File: src/rtl/shift_ctrl.sv
// Sequencer for a registered 16-bit shifter: load a word, step it cnt times, then capture the result.
// Optional macro SHIFT_CTRL_CARRYCHAIN_EN: carry ops feed sh_cout back as cin after the first step.
module shift_ctrl #(
    parameter logic [2:0] HOLD_CODE = 3'd7
) (
    input  logic        clk,
    input  logic        rst_n,
    input  logic        cmd_valid,
    output logic        cmd_ready,
    input  logic [1:0]  cmd_op,
    input  logic [3:0]  cmd_cnt,
    input  logic [15:0] cmd_data,
    input  logic        cmd_cin,
    output logic [2:0]  shift,
    output logic        cin,
    output logic [15:0] indata,
    input  logic [15:0] sh_out,
    input  logic        sh_cout,
    output logic        busy,
    output logic        done,
    output logic [15:0] res_data,
    output logic        res_cout
);

    localparam logic [1:0] S_IDLE  = 2'd0;
    localparam logic [1:0] S_LOAD  = 2'd1;
    localparam logic [1:0] S_SHIFT = 2'd2;
    localparam logic [1:0] S_CAPT  = 2'd3;

    localparam logic [2:0] LOAD_CODE = 3'd4;

    logic [1:0]  state_q, state_d;
    logic [1:0]  op_q, op_d;
    logic        cin_q, cin_d;
    logic [3:0]  step_q, step_d;
    logic [15:0] indata_q, indata_d;
    logic [15:0] res_data_q, res_data_d;
    logic        res_cout_q, res_cout_d;
    logic        done_q, done_d;
`ifdef SHIFT_CTRL_CARRYCHAIN_EN
    logic        first_q, first_d;
`endif

    always_ff @(posedge clk or negedge rst_n) begin
        if (!rst_n) begin
            state_q    <= S_IDLE;
            op_q       <= 2'd0;
            cin_q      <= 1'b0;
            step_q     <= 4'd0;
            indata_q   <= 16'h0000;
            res_data_q <= 16'h0000;
            res_cout_q <= 1'b0;
            done_q     <= 1'b0;
`ifdef SHIFT_CTRL_CARRYCHAIN_EN
            first_q    <= 1'b0;
`endif
        end else begin
            state_q    <= state_d;
            op_q       <= op_d;
            cin_q      <= cin_d;
            step_q     <= step_d;
            indata_q   <= indata_d;
            res_data_q <= res_data_d;
            res_cout_q <= res_cout_d;
            done_q     <= done_d;
`ifdef SHIFT_CTRL_CARRYCHAIN_EN
            first_q    <= first_d;
`endif
        end
    end

    always_comb begin
        state_d    = state_q;
        op_d       = op_q;
        cin_d      = cin_q;
        step_d     = step_q;
        indata_d   = indata_q;
        res_data_d = res_data_q;
        res_cout_d = res_cout_q;
        done_d     = 1'b0;
`ifdef SHIFT_CTRL_CARRYCHAIN_EN
        first_d    = first_q;
`endif
        case (state_q)
            S_IDLE: begin
                if (cmd_valid) begin
                    op_d     = cmd_op;
                    cin_d    = cmd_cin;
                    step_d   = cmd_cnt;
                    indata_d = cmd_data;
                    state_d  = S_LOAD;
`ifdef SHIFT_CTRL_CARRYCHAIN_EN
                    first_d  = 1'b1;
`endif
                end
            end
            S_LOAD: begin
                state_d = (step_q != 4'd0) ? S_SHIFT : S_CAPT;
            end
            S_SHIFT: begin
                // step_q is never zero here: LOAD skips straight to CAPT for cnt==0
                step_d = step_q - 4'd1;
                if (step_q == 4'd1) begin
                    state_d = S_CAPT;
                end
`ifdef SHIFT_CTRL_CARRYCHAIN_EN
                first_d = 1'b0;
`endif
            end
            S_CAPT: begin
                res_data_d = sh_out;
                res_cout_d = sh_cout;
                done_d     = 1'b1;
                state_d    = S_IDLE;
            end
            default: begin
                state_d = S_IDLE;
            end
        endcase
    end

    always_comb begin
        case (state_q)
            S_LOAD:  shift = LOAD_CODE;
            S_SHIFT: shift = {1'b0, op_q};
            default: shift = HOLD_CODE;
        endcase
    end

    always_comb begin
        cin = 1'b0;
        if (state_q == S_SHIFT && op_q[0]) begin
`ifdef SHIFT_CTRL_CARRYCHAIN_EN
            // later steps chain the shifter's own carry to form a 17-bit rotate
            cin = first_q ? cin_q : sh_cout;
`else
            cin = cin_q;
`endif
        end
    end

    assign cmd_ready = (state_q == S_IDLE);
    assign busy      = (state_q != S_IDLE);
    assign indata    = indata_q;
    assign res_data  = res_data_q;
    assign res_cout  = res_cout_q;
    assign done      = done_q;

endmodule
File: config.mk
export PLATFORM = asap7
export DESIGN_NAME = shift_ctrl
export DESIGN_NICKNAME = d
export VERILOG_FILES = /design/src/rtl/shift_ctrl.sv
export SDC_FILE = /design/constraint.sdc
export NUM_CORES = 1
export LEC_CHECK = 0
export BUFFER_PORTS_ARGS = -buffer_cell BUFx2_ASAP7_75t_R
export CAP_MARGIN = 20
export CELL_PAD_IN_SITES_DETAIL_PLACEMENT = 0
export CELL_PAD_IN_SITES_GLOBAL_PLACEMENT = 1
export CORE_ASPECT_RATIO = 1.1
export CORE_MARGIN = 2
export CORE_UTILIZATION = 36
export CORNER = BC
export CTS_CLUSTER_DIAMETER = 50
export CTS_CLUSTER_SIZE = 10
export DETAILED_ROUTE_END_ITERATION = 12
export HOLD_SLACK_MARGIN = 2.0
export PLACE_DENSITY = 0.82
export SLEW_MARGIN = 25
export SYNTH_ARGS = -nofsm -noshare
export SYNTH_HDL_FRONTEND = slang
export SYNTH_SLANG_ARGS = --single-unit
export TNS_END_PERCENT = 5
File: constraint.sdc
# times in ps, capacitances in fF
create_clock -name clk -period 136 [get_ports clk]
set_input_delay 27.2 -clock clk [delete_from_list [all_inputs] [get_ports clk]]
set_output_delay 27.2 -clock clk [all_outputs]
set_load 2 [all_outputs]
==> impl_metrics.yaml, run 1 <==
outcome:
  status: "complete, but fails checks"
  violations: "setup timing"
setup_path:
  crit_path_top_delay_cell: "DFFASRHQNx1"
  r2r_slack_ps: -22
  cp.arrival_ps: 158
  criticalPathCategory: "reg -> out"
  cp_max_fo: 4
  required_ps: 109
  reg2reg_depth: 6
  rr_endpoint: "step_q[2]$_DFFE_PN0P_"
  cp.depth: 4
  critical-path-max-stage-delay_ps: 53
  crit_path_start: "state_q[1]$_DFFE_PN0P_"
  startpoint_type: "register"
  crit_path_end: "cin"
  path_cells: "BUFx6f > OR4x1 > INVx1 > BUFx3"
  worst_setup_path_end_kind: "output pin"
  cp_top_family: "flip-flops"
  crit_buf_inv: 3
  timing.rr.start: "state_q[0]$_DFFE_PN0P_"
floorplanning:
  num_rows: 35
  coreArea_um2: 81.6
  start_util: 0.371
  die_h_um: 13.6
  die-area_um2: 173
  io-pin-count: 83
  die_width_um: 12.7
synthesis:
  yosysTopAreaCell: "DFFASRHQNx1"
  netlist_top_cells_area: "DFFASRHQNx1 (54%), NOR2x1 (11%), INVx1 (6.4%), AO21x2 (6.1%), AO21x1 (5.5%)"
  async_flop_share: 1.00
  synth-seq-cells: 43
  synth.most_common_cell: "INVx1"
  synth_common_cells: "INVx1 (44), DFFASRHQNx1 (43), NOR2x1 (39), AO21x1 (19), AO21x2 (18)"
  synth.avg_cell_area_um2: 0.145
  yosysUniqueCellTypes: 25
  syn-cell-area_um2: 30.3
  ys_warn_count: 1
  ys_seq_area_frac: 0.539
  synth_ff_type: "DFFASRHQNx1"
  syn_inst: 209
  yosysTopAreaCellShare: 0.539
route:
  top_layer: "M5"
  dr_wl_m3_um: 306
  firstDrtPassIters: 3
  drc: 0
  drt_iter0_markers: 67
  wl_m2_um: 290
  totalWireLength_um: 716
  wl_per_cell_um: 1.56
  m4_length_um: 71
  vias_per_cell: 5.24
  ant_nets: 0
  vias: 2403
timing:
  hold_violations: 0
  fin_crit_sh: 1.36
  slew_violations: 0
  grt_setup_unrepaired: "yes"
  worst_slack_ps: -48.9
  worst_pin_slew_ps: 77.3
  fmax_ghz: 5.41
  period_needed_ps: 185
  slew_headroom: 0.759
  skew_ps: 3.97
  setup_viol: 78
cells_and_area:
  layout.cells.non_filler: 459
  fin_util: 0.556
  drive_gt1_frac: 0.476
  flow.area_growth_from_synthesis_pct: 49.9
  fin_nets: 431
  antenna_cells: 0
place:
  place.gp.congestion: 0.511
  dpl.hpwl_um: 544
  placed_cells: 410
  portBuffers: 82
grt:
  grt_pass1_wl_um: 1130
  grt_max_degree: 22
  grt-ovfl-total: 0
  track_usage: 0.0495
  grt_pass1_vias: 2296
pwr:
  powerDensity_nw_per_um2: 64600
  p_leak_nw: 21.7
  max-vdd-ir-drop_uv: 11000
clocking:
  clk_pin_slew_worst_paths_ps: 29
  htree_levels: 2
  cts_tree: "done"
  clock_sinks: 43
  cts_made_buffers: 5
  clockBufferDepth: 2
  clock_latency_ps: 40
  ctsRootBufferMaster: "BUFx2"
worst_hold_path:
  min_path_type: "in -> async"
job:
  drv_cap: 0
placed cells by master, fill, tap and decap left out, drive strengths merged, types with 3 or more instances in the layout:
master,instances
AND2,3
AND3,8
AO21,37
AO221,4
AOI21,3
BUF,150
DFFASRHQN,43
INV,45
NOR2,39
OA21,5
OR3,3
TIEHI,43
repair_timing:
action / in CTS / in global routing
setup buffers: 4 / 2
hold endpoints to repair: 53 / 0
hold buffers: 35 / 0
pin swaps: 15 / 4
resized for setup: 37 / 7
setup endpoints to repair: 80 / 81
flip-flops by register name, summed over array words and instances, names as in the netlist:
name	count
op_q	2
step_q	4
res_cout	1
state_q	2
cin_q	1
res_data	16
indata	16
done	1
how the worst min path moves through the flow:
| stage | from | end | cells after the start | slack (ps) |
|---|---|---|---|---|
| floorplan | rst_n | cin_q$_DFFE_PN0P_ | 0 | 10 |
| global placement | rst_n | state_q[0]$_DFFE_PN0P_ | 1 | 42 |
| detailed placement | rst_n | res_data[0]$_DFFE_PN0P_ | 1 | 41 |
| CTS | rst_n | state_q[1]$_DFFE_PN0P_ | 2 | 5 |
| global route | rst_n | state_q[1]$_DFFE_PN0P_ | 2 | 4 |
| finish | rst_n | state_q[1]$_DFFE_PN0P_ | 2 | 5 |
logic make-up after synthesis:
logic type	synth area share
AO/OA/AOI/OAI	0.167
buffers and inverters	0.122
flip-flops	0.539
other	0.00145
AND/OR/NAND/NOR	0.171
routing by layer:
| metal | vias up | GRT usage |
|---|---|---|
| M2 | 1265 | 0.110 |
| M7 | - | 0 |
| M4 | 40 | 0.0236 |
| M1 | 959 | - |
| M6 | 0 | 0 |
| M5 | 0 | 0.0214 |
| M3 | 139 | 0.0892 |
worst register-to-register path, stage by stage, from the launching register on:
cell and delay (ps):
DFFASRHQNx1 47, BUFx6f 17, BUFx3 15, BUFx3 15, AND3x1 20, AO21x1 15
AO221x1 17
through the flow:
| step | total power, mW | setup WS (ps) | hold slack [ps] | setup TNS, ps | cell area (µm²) |
|---|---|---|---|---|---|
| after global placement | 2.48 | -4.25 | 41.9 | -103 | 40.6 |
| after global routing | 3.05 | -54.2 | 4.06 | -1311 | 45.4 |
| after floorplan | 2.07 | -8.92 | 10.3 | -284 | 32.2 |
| after CTS | 2.90 | -50.1 | 5.46 | -989 | 44.8 |
| final | 2.93 | -48.9 | 5.26 | -913 | 45.4 |
| after detailed placement | 2.49 | -5.39 | 41.0 | -145 | 40.6 |
where the power goes:
group          switching [mW]  total [mW]  internal (mW)
logic                   0.734        1.68          0.944
clock network           0.155       0.269          0.114
registers               0.184       0.983          0.799
final cells by class:
type                    count  area, µm²
multi-input cells         108       10.5
tie cells                  43       1.88
well taps                  70       2.04
inverters                  44       1.97
flip-flops and latches     43       16.3
clock buffers               7      0.671
repair buffers            143       12.0
clock inverters             1     0.0875
fillers                   457       36.3
Power figures use the tool's default switching activity.
==> inputs of run 2 (changes only) <==
==> constraint.sdc (replaced) <==
# times in ps, capacitances in fF
create_clock -name clk -period 151 [get_ports clk]
set_input_delay 30.2 -clock clk [delete_from_list [all_inputs] [get_ports clk]]
set_output_delay 30.2 -clock clk [all_outputs]
set_load 2 [all_outputs]
==> impl_metrics.yaml, run 2 (synthesized netlist as in run 1, its figures left out) <==
floorplanning:
  die_h_um: 13.6
  die-area_um2: 173
  start_util: 0.371
  num_rows: 35
  coreArea_um2: 81.6
  die_width_um: 12.7
  io-pin-count: 83
setup_path:
  crit_path_top_delay_cell: "DFFASRHQNx1"
  r2r_slack_ps: 0.4
  rr_endpoint: "res_data[15]$_DFFE_PN0P_"
  timing.rr.start: "state_q[1]$_DFFE_PN0P_"
  critical-path-max-stage-delay_ps: 49
  cp_max_fo: 5
  path_cells: "BUFx6f > INVx4 > OR4x1 > INVx1 > BUFx3"
  reg2reg_depth: 5
  cp.arrival_ps: 157
  criticalPathCategory: "reg -> out"
  crit_buf_inv: 4
  worst_setup_path_end_kind: "output pin"
  cp_top_family: "flip-flops"
  required_ps: 121
  startpoint_type: "register"
route:
  totalWireLength_um: 698
  vias_per_cell: 5.16
  ant_nets: 0
  drt_iter0_markers: 98
  firstDrtPassIters: 2
  drc: 0
  wl_per_cell_um: 1.54
  vias: 2334
cells_and_area:
  most-common-layout-cells: "BUFx2 (116), INVx1 (43), DFFASRHQNx1 (43), TIEHIx1 (43), NOR2x1 (38)"
  antenna_cells: 0
  mostFrequentLayoutCell: "BUFx2"
  flow.area_growth_from_synthesis_pct: 45.6
  final.fill_count: 429
  layout.cells.non_filler: 452
  fin_nets: 425
  drive_gt1_frac: 0.461
timing:
  holdWs_ps: 10.8
  fmax_ghz: 5.34
  grt_setup_unrepaired: "yes"
  fin_crit_sh: 1.24
  worst_slack_ps: -36.2
  slew_headroom: 0.822
  skew_ps: 3.33
  worst_pin_slew_ps: 57.0
  setup_viol: 6
  period_needed_ps: 187
  hold_violations: 0
  slew_violations: 0
grt:
  grt_pass1_wl_um: 1120
  track_usage: 0.0492
  grt_max_degree: 44
  grt-ovfl-total: 0
  grt_pass1_vias: 2289
pwr:
  p_leak_nw: 20.2
  max-vdd-ir-drop_uv: 10600
  powerDensity_nw_per_um2: 57100
place:
  placed_cells: 406
  portBuffers: 82
  dpl_worst_slack_ps: 4.04
  place.gp.congestion: 0.530
  dpl.hpwl_um: 519
worst_hold_path:
  min_to: "res_data[10]$_DFFE_PN0P_"
  hp-start: "sh_out[10]"
  whs_path_depth: 3
  min_path_type: "in -> reg"
clocking:
  cts_made_buffers: 5
  ctsRootBufferMaster: "BUFx2"
  clock_sinks: 43
  htree_levels: 2
  clk_pin_slew_worst_paths_ps: 31
  cts_tree: "done"
  clockBufferDepth: 2
  clock_latency_ps: 39
outcome:
  status: "complete, but fails checks"
  violations: "setup timing"
job:
  drv_cap: 0
==> run 2: changes by cell type in the layout (fill, tap and decap cells not counted), sizes merged <==
cell  change
BUF       -7
==> run 2: power breakdown <==
group	switching [mW]	internal [mW]	leakage, nW
registers	0.169	0.720	4.91
clock network	0.141	0.0959	0.527
logic	0.638	0.752	14.7
==> run 2: worst register-to-register path: cells and delay by family (launching register included) <==
| kind | cells | stage delay (ps) |
|---|---|---|
| buf+inv | 2 | 40 |
| simple gates | 2 | 35 |
| compound gates | 1 | 13 |
| flops | 1 | 50 |
==> run 2: area by class of cell <==
type / instances / area, µm² / share of cell area
flip-flops and latches: 43 / 16.3 / 0.370
repair buffers: 137 / 10.8 / 0.245
clock inverters: 1 / 0.102 / 0.00232
inverters: 44 / 1.97 / 0.0447
well taps: 70 / 2.04 / 0.0463
multi-input cells: 108 / 10.4 / 0.236
tie cells: 43 / 1.88 / 0.0427
clock buffers: 6 / 0.598 / 0.0136
==> run 2: how the worst max path moves through the flow <==
stage,from,end,cells past startpoint
CTS,state_q[0]$_DFFE_PN0P_,cin,5
floorplan,state_q[0]$_DFFE_PN0P_,cin,4
detailed placement,state_q[1]$_DFFE_PN0P_,cin,4
global placement,state_q[1]$_DFFE_PN0P_,cin,4
global route,state_q[0]$_DFFE_PN0P_,cin,5
finish,state_q[0]$_DFFE_PN0P_,cin,5
==> run 2: metal layers <==
layer	vias up	wire length, µm	GRT usage
M5	0	41	0.0195
M2	1220	278	0.106
M1	946	-	-
M7	-	0	0
M3	127	305	0.0904
M6	0	0	0
M4	41	73	0.0263
==> run 2: metrics by stage <==
step | utilization | setup TNS, ps | power (mW) | area, µm²
2_1_floorplan | - | 0 | 1.85 | 32.1
3_5_place_dp | 0.491 | 0 | 2.20 | 40.1
4_1_cts | 0.535 | -201 | 2.50 | 43.7
5_1_grt | 0.540 | -277 | 2.62 | 44.1
3_3_place_gp | 0.491 | 0 | 2.19 | 40.1
6_report | 0.540 | -190 | 2.52 | 44.1
==> run 2: what timing repair did <==
action,CTS,global route
setup buffers,2,2
hold buffers,35,0
cloned,0,0
setup endpoints to repair,6,30
gates resized for setup,6,6
hold endpoints to repair,50,0
pin swaps,1,5
